==> config.mk <==
export PLATFORM = ihp-sg13g2
export DESIGN_NAME = icache_refill_ctrl
export DESIGN_NICKNAME = d
export VERILOG_FILES = /design/src/rtl/fetch_pkg.sv /design/src/rtl/sat_counter.sv /design/src/rtl/icache_refill_ctrl.sv
export SDC_FILE = /design/constraint.sdc
export NUM_CORES = 1
export LEC_CHECK = 0
export BUFFER_PORTS_ARGS = -buffer_cell sg13g2_buf_2
export CAP_MARGIN = 20
export CORE_MARGIN = 18
export CORE_UTILIZATION = 41
export CTS_CLUSTER_DIAMETER = 40
export DETAILED_ROUTE_END_ITERATION = 7
export PLACE_DENSITY = 0.82
export RECOVER_POWER = 100
export SYNTH_ARGS = -nofsm -noshare
export SYNTH_HDL_FRONTEND = slang
export SYNTH_SLANG_ARGS = --single-unit
==> constraint.sdc <==
create_clock -name clk -period 0.9 [get_ports clk]
set_input_delay 0.09 -clock clk [delete_from_list [all_inputs] [get_ports clk]]
set_output_delay 0.09 -clock clk [all_outputs]
set_load 0.03 [all_outputs]
==> src/rtl/fetch_pkg.sv <==
// Shared fetch-stage definitions: refill FSM state encoding and PC mux selects.
package fetch_pkg;

    typedef enum logic [1:0] {
        RUN   = 2'd0,
        REQ   = 2'd1,
        WAIT  = 2'd2,
        DRAIN = 2'd3
    } state_t;

    localparam logic [1:0] PC_SEL_NEXT     = 2'b00;
    localparam logic [1:0] PC_SEL_RECOVERY = 2'b01;

endpackage

==> src/rtl/sat_counter.sv <==
// Saturating up-counter used for the optional fetch performance counters.
module sat_counter #(
    parameter int WIDTH = 32
) (
    input  logic             clk,
    input  logic             rst_aL,
    input  logic             inc,
    output logic [WIDTH-1:0] count
);

    logic [WIDTH-1:0] count_q;
    logic [WIDTH-1:0] count_d;

    always_comb begin
        count_d = count_q;
        if (inc && (count_q != {WIDTH{1'b1}})) begin
            count_d = count_q + 1'b1;
        end
    end

    always_ff @(posedge clk or negedge rst_aL) begin
        if (!rst_aL) begin
            count_q <= '0;
        end else begin
            count_q <= count_d;
        end
    end

    assign count = count_q;

endmodule

==> src/rtl/icache_refill_ctrl.sv <==
// Fetch-stage controller: PC update, FIFO enqueue gating and icache miss refill.
// Define FETCH_CTRL_PERF_EN to build the miss_count / stall_cycles counters.
module icache_refill_ctrl
    import fetch_pkg::*;
#(
    parameter int ADDR_WIDTH      = 32,
    parameter int NUM_OFFSET_BITS = 3
) (
    input  logic                  clk,
    input  logic                  rst_aL,
    input  logic [ADDR_WIDTH-1:0] PC,
    input  logic                  icache_hit,
    input  logic                  ififo_ready_enq,
    input  logic                  backend_stall,
    input  logic                  recovery_PC_valid,
    input  logic                  dram_req_ready,
    input  logic                  dram_response_valid,
    output logic [1:0]            pc_sel,
    output logic                  pc_we,
    output logic                  ififo_valid_enq,
    output logic                  icache_we,
    output logic                  dram_req_valid,
    output logic [ADDR_WIDTH-1:0] dram_req_addr
`ifdef FETCH_CTRL_PERF_EN
    ,
    output logic [31:0]           miss_count,
    output logic [31:0]           stall_cycles
`endif
);

    // Handshake: a refill request transfers on a cycle where dram_req_valid and
    // dram_req_ready are both high; valid and address hold until that cycle.
    // dram_response_valid is a one-cycle pulse and is never back-pressured.

    state_t                state_q, state_d;
    logic [ADDR_WIDTH-1:0] dram_req_addr_q, dram_req_addr_d;
    logic                  fetch_ok;

    assign fetch_ok = icache_hit && ififo_ready_enq && !backend_stall;

    always_ff @(posedge clk or negedge rst_aL) begin
        if (!rst_aL) begin
            state_q         <= RUN;
            dram_req_addr_q <= '0;
        end else begin
            state_q         <= state_d;
            dram_req_addr_q <= dram_req_addr_d;
        end
    end

    always_comb begin
        state_d         = state_q;
        dram_req_addr_d = dram_req_addr_q;
        case (state_q)
            RUN: begin
                if (!recovery_PC_valid && !fetch_ok && !icache_hit) begin
                    state_d         = REQ;
                    dram_req_addr_d = {PC[ADDR_WIDTH-1:NUM_OFFSET_BITS], {NUM_OFFSET_BITS{1'b0}}};
                end
            end
            REQ: begin
                // A request already accepted alongside a recovery leaves an orphan response.
                if (recovery_PC_valid) begin
                    state_d = dram_req_ready ? DRAIN : RUN;
                end else if (dram_req_ready) begin
                    state_d = WAIT;
                end
            end
            WAIT: begin
                if (dram_response_valid) begin
                    state_d = RUN;
                end else if (recovery_PC_valid) begin
                    state_d = DRAIN;
                end
            end
            DRAIN: begin
                if (dram_response_valid) begin
                    state_d = RUN;
                end
            end
            default: state_d = RUN;
        endcase
    end

    always_comb begin
        pc_sel          = PC_SEL_NEXT;
        pc_we           = 1'b0;
        ififo_valid_enq = 1'b0;
        icache_we       = 1'b0;
        dram_req_valid  = 1'b0;
        if (rst_aL) begin
            if (recovery_PC_valid) begin
                pc_sel = PC_SEL_RECOVERY;
                pc_we  = 1'b1;
            end
            case (state_q)
                RUN: begin
                    if (!recovery_PC_valid && fetch_ok) begin
                        ififo_valid_enq = 1'b1;
                        pc_we           = 1'b1;
                    end
                end
                REQ:  dram_req_valid = 1'b1;
                // PC is still the miss PC in this cycle even if a recovery loads it.
                WAIT: icache_we = dram_response_valid;
                default: ;
            endcase
        end
    end

    assign dram_req_addr = dram_req_addr_q;

`ifdef FETCH_CTRL_PERF_EN
    logic miss_inc;
    logic stall_inc;

    assign miss_inc  = (state_q == RUN) && (state_d == REQ);
    assign stall_inc = (state_q != RUN) || (icache_hit && !ififo_ready_enq);

    sat_counter #(.WIDTH(32)) u_miss_cnt (
        .clk    (clk),
        .rst_aL (rst_aL),
        .inc    (miss_inc),
        .count  (miss_count)
    );

    sat_counter #(.WIDTH(32)) u_stall_cnt (
        .clk    (clk),
        .rst_aL (rst_aL),
        .inc    (stall_inc),
        .count  (stall_cycles)
    );
`endif

endmodule

==> impl_metrics.yaml, run 1 <==
logic_synthesis:
  synth_top_cell_area_share_pct: 64.9
  synth-warning-count: 1
  synth_cell_type_count: 19
  synth_comb_area_leader: "multiplexers"
  synth_cells: 87
  synth_xor_area_share_pct: 0.620
  synth.area.mux_share_pct: 22.5
  synth-main-ff-cell: "dfrbpq_1"
  synth-simple-area-share_pct: 6.20
  yosys_register_bits: 31
  synth_top_cells_by_area: "dfrbpq_1 65%, mux2_1 22%, buf_8 3.0%"
  syn_area_per_cell_sq_um: 26.9
  synth_area_sq_um: 2340
  synth_compound_area_share_pct: 0.775
  ys_seq_area_share_pct: 64.9
  synth_top_area_cell: "dfrbpq_1"
clocking:
  htree_levels: 3
  clkLatencyLatePin_ps: 210
  cts_sinks: 31
  numCtsBuffers: 9
  cts_buffer_depth: 2
  cts_tree: "done"
  clkTransAtPathRegs_ps: 40
  postCtsHoldBufs: 0
  root_buffer: "buf_4"
power_and_ir_drop:
  p_comb_share_pct: 35.4
  ir_drop_uv: 10800
  pwr-share-seq_pct: 51.3
  switching_share_pct: 28.5
  switchingPower_mw: 1.68
  p_int_mw: 4.21
  finalPower_mw: 5.89
  p_clk_share_pct: 13.3
  p_leak_nw: 149
  power.density_nw_per_um2: 1710
placed_design:
  dp_cells: 168
  place_area_sq_um: 3090
  dp_slack_ps: -2.87
  gp_congestion: 0.559
  place_hpwl_mm: 4.40
  port_buffers: 70
die:
  pin_count: 78
  die_w_microns: 112
  start_util_pct: 43.5
  core_sq_um: 5380
  fp.dieH_microns: 112
  taps: 0
  die-area_sq_um: 12400
  rows: 19
final_layout:
  area_delta_synth_final_pct: 47.0
  regArea_sq_um: 1520
  stdcell_count: 192
  diodes: 0
  fin_util_pct: 64.0
  layout.nets: 227
  nFillCells: 273
  multi_input_area_sq_um: 708
  finalInstanceArea_sq_um: 3440
  drive_above_1_share_pct: 35.4
routing:
  post_drt_wl_per_cell_microns: 28.5
  top_layer: "Metal4"
  drt_pre_antenna_iters: 4
  wl_metal3_mm: 2.09
  dr.first_iter.drc_count: 55
  wl_metal2_mm: 3.30
  drc: 0
  wl_metal4_microns: 81
  dr_total_vias: 963
  drt_wl_total_mm: 5.47
  antenna_left: 0
  viasPerCell: 5.02
timing:
  worstMarginPinSlew_ps: 227
  rsz0062_at_grt: "yes"
  drv_fanout: 0
  maxSlewHeadroom_pct: 91.0
  fin_crit_ps: 971
  fin_tns_setup_ps: -1800
  layout_setup_ws_ps: -70.9
  fin_worst_skew_ps: 5.69
  hold_viol_final: 0
  finalSetupViolations: 32
  hold_ws_ps: 67.4
  period_share_pct: 108
  finalMaxSlewViolations: 0
  fmax_mhz: 1030
grt:
  grt_pass1_vias: 1073
  grt_start_max_net_pins: 9
  grt_pass1_wl_mm: 8.08
  grt_overflow: 0
  grt_usage_pct: 6.22
  antenna_found_initial: 0
critical_path:
  r2r_cells: 5
  start_kind: "flip-flop"
  crit_path_end_kind: "flip-flop"
  cp.arrival_ps: 1070
  path_class: "reg -> reg"
  crit_required_ps: 1000
  worst-path-max-fanout: 6
  reg2reg_slack_ps: -70
run_status:
  status: "complete, but fails checks"
  violations: "setup timing"
job:
  drv_cap: 0
min_path:
  holdCritPathClass: "in -> reg"
  holdPathStages: 2
-- registers in the layout (all words and copies together), names as in the netlist --
register       flops
dram_req_addr     29
state_q            2
-- Yosys cell counts, drive strengths merged (2+ instances only) --
master / count
inv: 2
buf: 7
mux2: 29
nor2b: 3
nand2: 3
dfrbpq: 31
-- area by class of cell --
class / count / area share [%]
Sequential cell: 31 / 44.3
Multi-Input combinational cell: 46 / 20.6
Inverter: 2 / 0.369
Clock buffer: 15 / 5.06
Timing Repair Buffer: 93 / 28.7
Tie cell: 4 / 0.844
Clock inverter: 1 / 0.158
-- layout by cell type (no fill, tap or decap) --
cell      netlist  routed
a21oi_1         1       1
and2_1          1       1
and4_1          1       1
buf_1           4      46
buf_16          0       2
buf_2           0      41
buf_4           0       9
buf_8           3      10
dfrbpq_1       31      29
dfrbpq_2        0       2
inv_1           2       2
inv_2           0       1
mux2_1         29      29
nand2_1         3       3
nand2b_1        1       1
nand3b_1        1       1
nand4_1         1       1
nor2_1          1       1
nor2b_1         3       2
nor2b_2         0       1
nor4_2          1       1
o21ai_1         1       1
or2_2           1       1
tielo           1       4
xnor2_1         1       1
-- repair_timing --
| item | in CTS | in global routing |
|---|---|---|
| cloned | 0 | 0 |
| pin swaps | 4 | 4 |
| setup buffers | 11 | 3 |
| gates resized for setup | 15 | 6 |
| setup endpoints to repair | 9 | 34 |
-- power by group through the flow --
stage | combinational, mW | clock (mW) | sequential [mW]
4_1_cts | 2.18 | 0.801 | 3.03
3_5_place_dp | 1.98 | 0 | 3.04
2_1_floorplan | 0.601 | 0 | 3.61
3_3_place_gp | 1.95 | 0 | 3.01
6_report | 2.08 | 0.782 | 3.02
5_1_grt | 2.22 | 0.862 | 3.07
-- final timing paths --
kind | from | to
max | state_q[1] | dram_req_addr[10]
max in group asynchronous | rst_aL | dram_req_addr[16]
max reg2reg | state_q[1] | dram_req_addr[10]
min | PC[4] | dram_req_addr[4]
min reg2reg | dram_req_addr[7] | dram_req_addr[7]
min in group asynchronous | rst_aL | dram_req_addr[11]
-- per-layer routing --
metal	GRT usage, %	up-vias
Metal1	-	525
Metal2	18.1	430
Metal3	8.12	8
Metal4	0	0
Metal5	0	-
-- kinds of logic after synthesis --
logic type      count (synthesis)
simple gates                   14
compound gates                  2
buf+inv                         9
mux                            29
flops                          31
xor+xnor                        1
other cells                     1
-- critical path, cell delays in order, from the launching register on --
cell,delay [ps]
dfrbpq_2,200
buf_2,80
nor4_2,180
buf_8,150
buf_2,100
mux2_1,150
No activity file was read; power rests on OpenSTA's default activity.
==> run 2, diff against run 1 <==
CORE_ASPECT_RATIO = 0.75   (was not set)
==> impl_metrics.yaml, run 2 (synthesis results as in run 1) <==
run_status:
  status: "complete, but fails checks"
  violations: "setup timing"
clocking:
  cts_tree: "done"
  numCtsBuffers: 9
  clkLatencyLatePin_ps: 220
  cts_buffer_depth: 2
  postCtsHoldBufs: 0
  clkTransAtPathRegs_ps: 40
  htree_levels: 3
  root_buffer: "buf_4"
  cts_sinks: 31
routing:
  drt_wl_total_mm: 5.46
  antenna_left: 0
  wl_metal2_mm: 3.33
  dr_total_vias: 983
  dr.first_iter.drc_count: 60
  post_drt_wl_per_cell_microns: 27.8
  wl_metal3_mm: 2.03
  drt_pre_antenna_iters: 4
  drc: 0
  viasPerCell: 5.02
  wl_metal4_microns: 93
min_path:
  min-delay-start: "PC[10]"
  holdCritPathClass: "in -> reg"
timing:
  maxSlewHeadroom_pct: 91.1
  drv_fanout: 0
  rsz0062_at_grt: "yes"
  worstMarginPinSlew_ps: 222
  fin_worst_skew_ps: 4.37
  layout_setup_ws_ps: -143
  fmax_mhz: 959
  hold_viol_final: 0
  hold_ws_ps: 59.5
  finalSetupViolations: 33
  fin_crit_ps: 1040
  finalMaxSlewViolations: 0
  period_share_pct: 116
critical_path:
  cp.arrival_ps: 950
  start_kind: "flip-flop"
  reg2reg_from: "state_q[1]"
  worst-path-max-fanout: 2
  crit_path_end_kind: "primary output"
  path_class: "reg -> out"
  crit_start: "state_q[1]"
  crit_required_ps: 810
final_layout:
  fin_util_pct: 62.3
  drive_above_1_share_pct: 36.2
  layout_common_cells: "49 x buf_1, 42 x buf_2, 30 x dfrbpq_1"
  nFillCells: 278
  largest_register_ffs: 29
  area_delta_synth_final_pct: 48.7
  layout.nets: 231
  mostFrequentLayoutCell: "buf_1"
  diodes: 0
die:
  die_w_microns: 123
  rows: 17
  fp.dieH_microns: 101
  core_sq_um: 5580
  die-area_sq_um: 12500
  taps: 0
  pin_count: 78
  start_util_pct: 41.9
power_and_ir_drop:
  p_leak_nw: 162
  power.density_nw_per_um2: 1690
  ir_drop_uv: 10100
  finalPower_mw: 5.89
job:
  drv_cap: 0
placed_design:
  place_hpwl_mm: 4.23
  port_buffers: 70
  gp_congestion: 0.542
grt:
  grt_start_max_net_pins: 9
  grt_pass1_wl_mm: 8.01
  grt_usage_pct: 6.15
  antenna_found_initial: 0
  grt_overflow: 0
  grt_pass1_vias: 1084
-- run 2: cell count changes in the layout (fill, tap and decap cells not counted), sizes merged --
cell | before | now
buf | 108 | 112
-- run 2: cell type report --
type	count	area (sq um)	area share [%]
flip-flops and latches	31	1520	43.7
repair buffers	97	1020	29.3
multi-input cells	46	719	20.6
clock buffers	15	174	5.01
tie cells	4	29.0	0.834
inverters	2	12.7	0.365
clock inverters	1	5.44	0.156
-- run 2: report_power, final --
group | switching (mW) | internal, mW
logic | 1.15 | 0.959
registers | 0.201 | 2.80
clock network | 0.342 | 0.443
-- run 2: final timing paths --
path                                          end  slack, ps  cells after the start
min in group asynchronous              state_q[1]        100                      1
worst max register to register  dram_req_addr[23]       -120                      6
worst max-delay path              ififo_valid_enq       -140                      5
worst min register to register   dram_req_addr[4]        320                      1
worst min-delay path            dram_req_addr[10]         60                      2
max in group asynchronous        dram_req_addr[3]        350                      3
-- run 2: repair_timing --
item                       4_1_cts  5_1_grt
gates resized for setup         14       10
pin swaps                        4        3
setup endpoints to repair       10       34
setup buffers                    9        6
-- run 2: stage by stage --
step / cell area (sq um) / worst slack (ps) / TNS, ps / cells
2_1_floorplan: 2360 / 14.4 / 0 / 90
3_3_place_gp: 3070 / 9.03 / 0 / 167
3_5_place_dp: 3070 / 0.782 / 0 / 167
4_1_cts: 3420 / -117 / -1020 / 191
5_1_grt: 3480 / -227 / -4640 / 196
6_report: 3480 / -143 / -3250 / 196
-- run 2: layer usage --
layer | GRT usage (%) | up-vias | part of all wire [%]
Metal4 | 0 | 0 | 1.7
Metal1 | - | 531 | -
Metal5 | 0 | - | 0
Metal2 | 17.7 | 442 | 61
Metal3 | 8.20 | 10 | 37
-- run 2: worst max-delay path, cell delays in order (launching register included) --
cell and delay (ps):
dfrbpq_2 200, buf_8 70, nor2b_2 50, nand4_1 160, nor2_1 110, buf_2 140
==> run 3, diff against run 2 <==
ABC_AREA = 1   (was not set)
==> impl_metrics.yaml, run 3 <==
critical_path:
  crit_required_ps: 810
  r2r_cells: 6
  reg2reg_from: "state_q[0]"
  reg2reg_slack_ps: -30
  start_kind: "flip-flop"
  r2r-end: "dram_req_addr[13]"
  crit_start: "state_q[0]"
  worst-path-max-fanout: 2
  cp.arrival_ps: 890
  path_class: "reg -> out"
  crit_path_end_kind: "primary output"
grt:
  grt_usage_pct: 6.10
  grt_pass1_vias: 1152
  grt_start_max_net_pins: 9
  grt_pass1_wl_mm: 8.19
  grt_overflow: 0
  antenna_found_initial: 0
timing:
  finalSetupViolations: 29
  fin_worst_skew_ps: 4.15
  worstMarginPinSlew_ps: 225
  fmax_mhz: 1020
  period_share_pct: 108
  drv_fanout: 0
  maxSlewHeadroom_pct: 91.0
  fin_tns_setup_ps: -609
  layout_setup_ws_ps: -76.1
  rsz0062_at_grt: "yes"
  finalMaxSlewViolations: 0
  hold_viol_final: 0
  fin_crit_ps: 976
power_and_ir_drop:
  p_leak_nw: 162
  p_int_mw: 4.02
  p_comb_share_pct: 35.4
  pwr-share-seq_pct: 52.8
  ir_drop_uv: 9030
  switchingPower_mw: 1.71
  switching_share_pct: 29.8
  power.density_nw_per_um2: 1680
  p_clk_share_pct: 11.9
  finalPower_mw: 5.73
final_layout:
  diodes: 0
  multi_input_area_sq_um: 773
  layout_common_cells: "48 x buf_1, 41 x buf_2, 29 x mux2_1, 29 x dfrbpq_1"
  fin_util_pct: 60.3
  drive_above_1_share_pct: 29.8
  regArea_sq_um: 1520
  layout.nets: 246
  nFillCells: 305
  largest_register_ffs: 29
  area_delta_synth_final_pct: 41.9
  mostFrequentLayoutCell: "buf_1"
  stdcell_count: 205
clocking:
  numCtsBuffers: 9
  clkTransAtPathRegs_ps: 40
  cts_sinks: 31
  postCtsHoldBufs: 0
  clkLatencyLatePin_ps: 210
  cts_tree: "done"
  htree_levels: 3
  cts_buffer_depth: 2
  root_buffer: "buf_4"
routing:
  drt_pre_antenna_iters: 4
  dr_total_vias: 1070
  antenna_left: 0
  drt_wl_total_mm: 5.47
  drc: 0
  viasPerCell: 5.22
  post_drt_wl_per_cell_microns: 26.7
  dr.first_iter.drc_count: 42
run_status:
  violations: "setup timing"
  status: "complete, but fails checks"
logic_synthesis:
  synth_cells: 105
  synth_top_cells_by_area: "dfrbpq_1 63%, mux2_1 22%, nand2_1 3.3%"
  synth_top_area_cell: "dfrbpq_1"
  synth_top_cell_area_share_pct: 63.3
  synth_cell_type_count: 16
  ys_seq_area_share_pct: 63.3
  synth-main-ff-cell: "dfrbpq_1"
  syn_area_per_cell_sq_um: 22.9
  yosys_register_bits: 31
  synth-warning-count: 1
  synth_common_cells: "31 x dfrbpq_1, 29 x mux2_1, 11 x nand2_1"
  synth_area_sq_um: 2400
  yosysMostFrequentCell: "dfrbpq_1"
min_path:
  holdCritPathClass: "in -> reg"
  min-delay-start: "PC[16]"
  hold_end: "dram_req_addr[16]"
  holdPathStages: 2
die:
  start_util_pct: 42.5
  core_sq_um: 5640
  die_w_microns: 124
  fp.dieH_microns: 102
  pin_count: 78
  die-area_sq_um: 12700
  rows: 17
  taps: 0
placed_design:
  port_buffers: 70
  gp_congestion: 0.553
  place_hpwl_mm: 4.46
  dp_cells: 186
job:
  drv_cap: 0
run 3: changes by cell type in the layout (fill, tap and decap cells not counted), moves of 2 or more:
| cell | previous run | this run |
|---|---|---|
| buf_8 | 10 | 1 |
| nand2_1 | 2 | 10 |
| inv_1 | 2 | 9 |
| nand3_1 | 0 | 7 |
| nor2_1 | 1 | 4 |
| nor2b_1 | 2 | 0 |
run 3: how the worst max path moves through the flow:
stage | endpoint | cells past startpoint | slack (ps)
6_report | ififo_valid_enq | 5 | -80
5_1_grt | ififo_valid_enq | 5 | -180
4_1_cts | ififo_valid_enq | 5 | -70
3_5_place_dp | dram_req_addr[19] | 6 | -6
3_3_place_gp | dram_req_addr[28] | 6 | 40
2_1_floorplan | dram_req_addr[21] | 5 | 30
run 3: through the flow:
step           instance area, sq um  hold WS [ps]  setup slack [ps]
2_1_floorplan                  2420           187              28.9
3_3_place_gp                   3180           282              37.5
3_5_place_dp                   3180           283             -6.47
4_1_cts                        3370          52.0             -74.9
5_1_grt                        3410          41.4              -182
6_report                       3410          63.8             -76.1
run 3: power by group through the flow:
stage	combinational (mW)	clock, mW	sequential (mW)
floorplan	0.647	0	3.62
global placement	2.02	0	3.02
detailed placement	2.07	0	3.05
CTS	2.13	0.703	3.04
global route	2.18	0.761	3.08
finish	2.03	0.681	3.02
run 3: layout make-up:
class	count	share of cell area (%)
inverters	9	1.49
repair buffers	94	26.3
flip-flops and latches	31	44.7
clock inverters	1	0.160
clock buffers	9	3.84
multi-input cells	57	22.7
tie cells	4	0.852
run 3: cells by family after synthesis:
family / share of synthesized area [%]
AO/OA/AOI/OAI: 0.756
buffers and inverters: 4.84
flip-flops: 63.3
multiplexers: 21.9
other: 0.302
AND/OR/NAND/NOR: 8.92
run 3: routing by layer:
metal	track usage, %	wire length, microns	up-vias
Metal1	-	-	570
Metal2	15.2	2910	486
Metal3	9.88	2510	14
Metal4	0	48	0
Metal5	0	0	-
run 3: repair_timing:
item	in CTS	in global routing
gates resized for setup	8	3
pin swaps	3	2
setup endpoints to repair	7	16
setup buffers	2	7
endpoints found under the hold margin	0	0
run 3: critical path, cell delays in order, from the launching register on:
cell	delay (ps)
dfrbpq_2	190
nor2_2	70
buf_2	90
nand4_1	120
nor2_1	80
buf_2	130
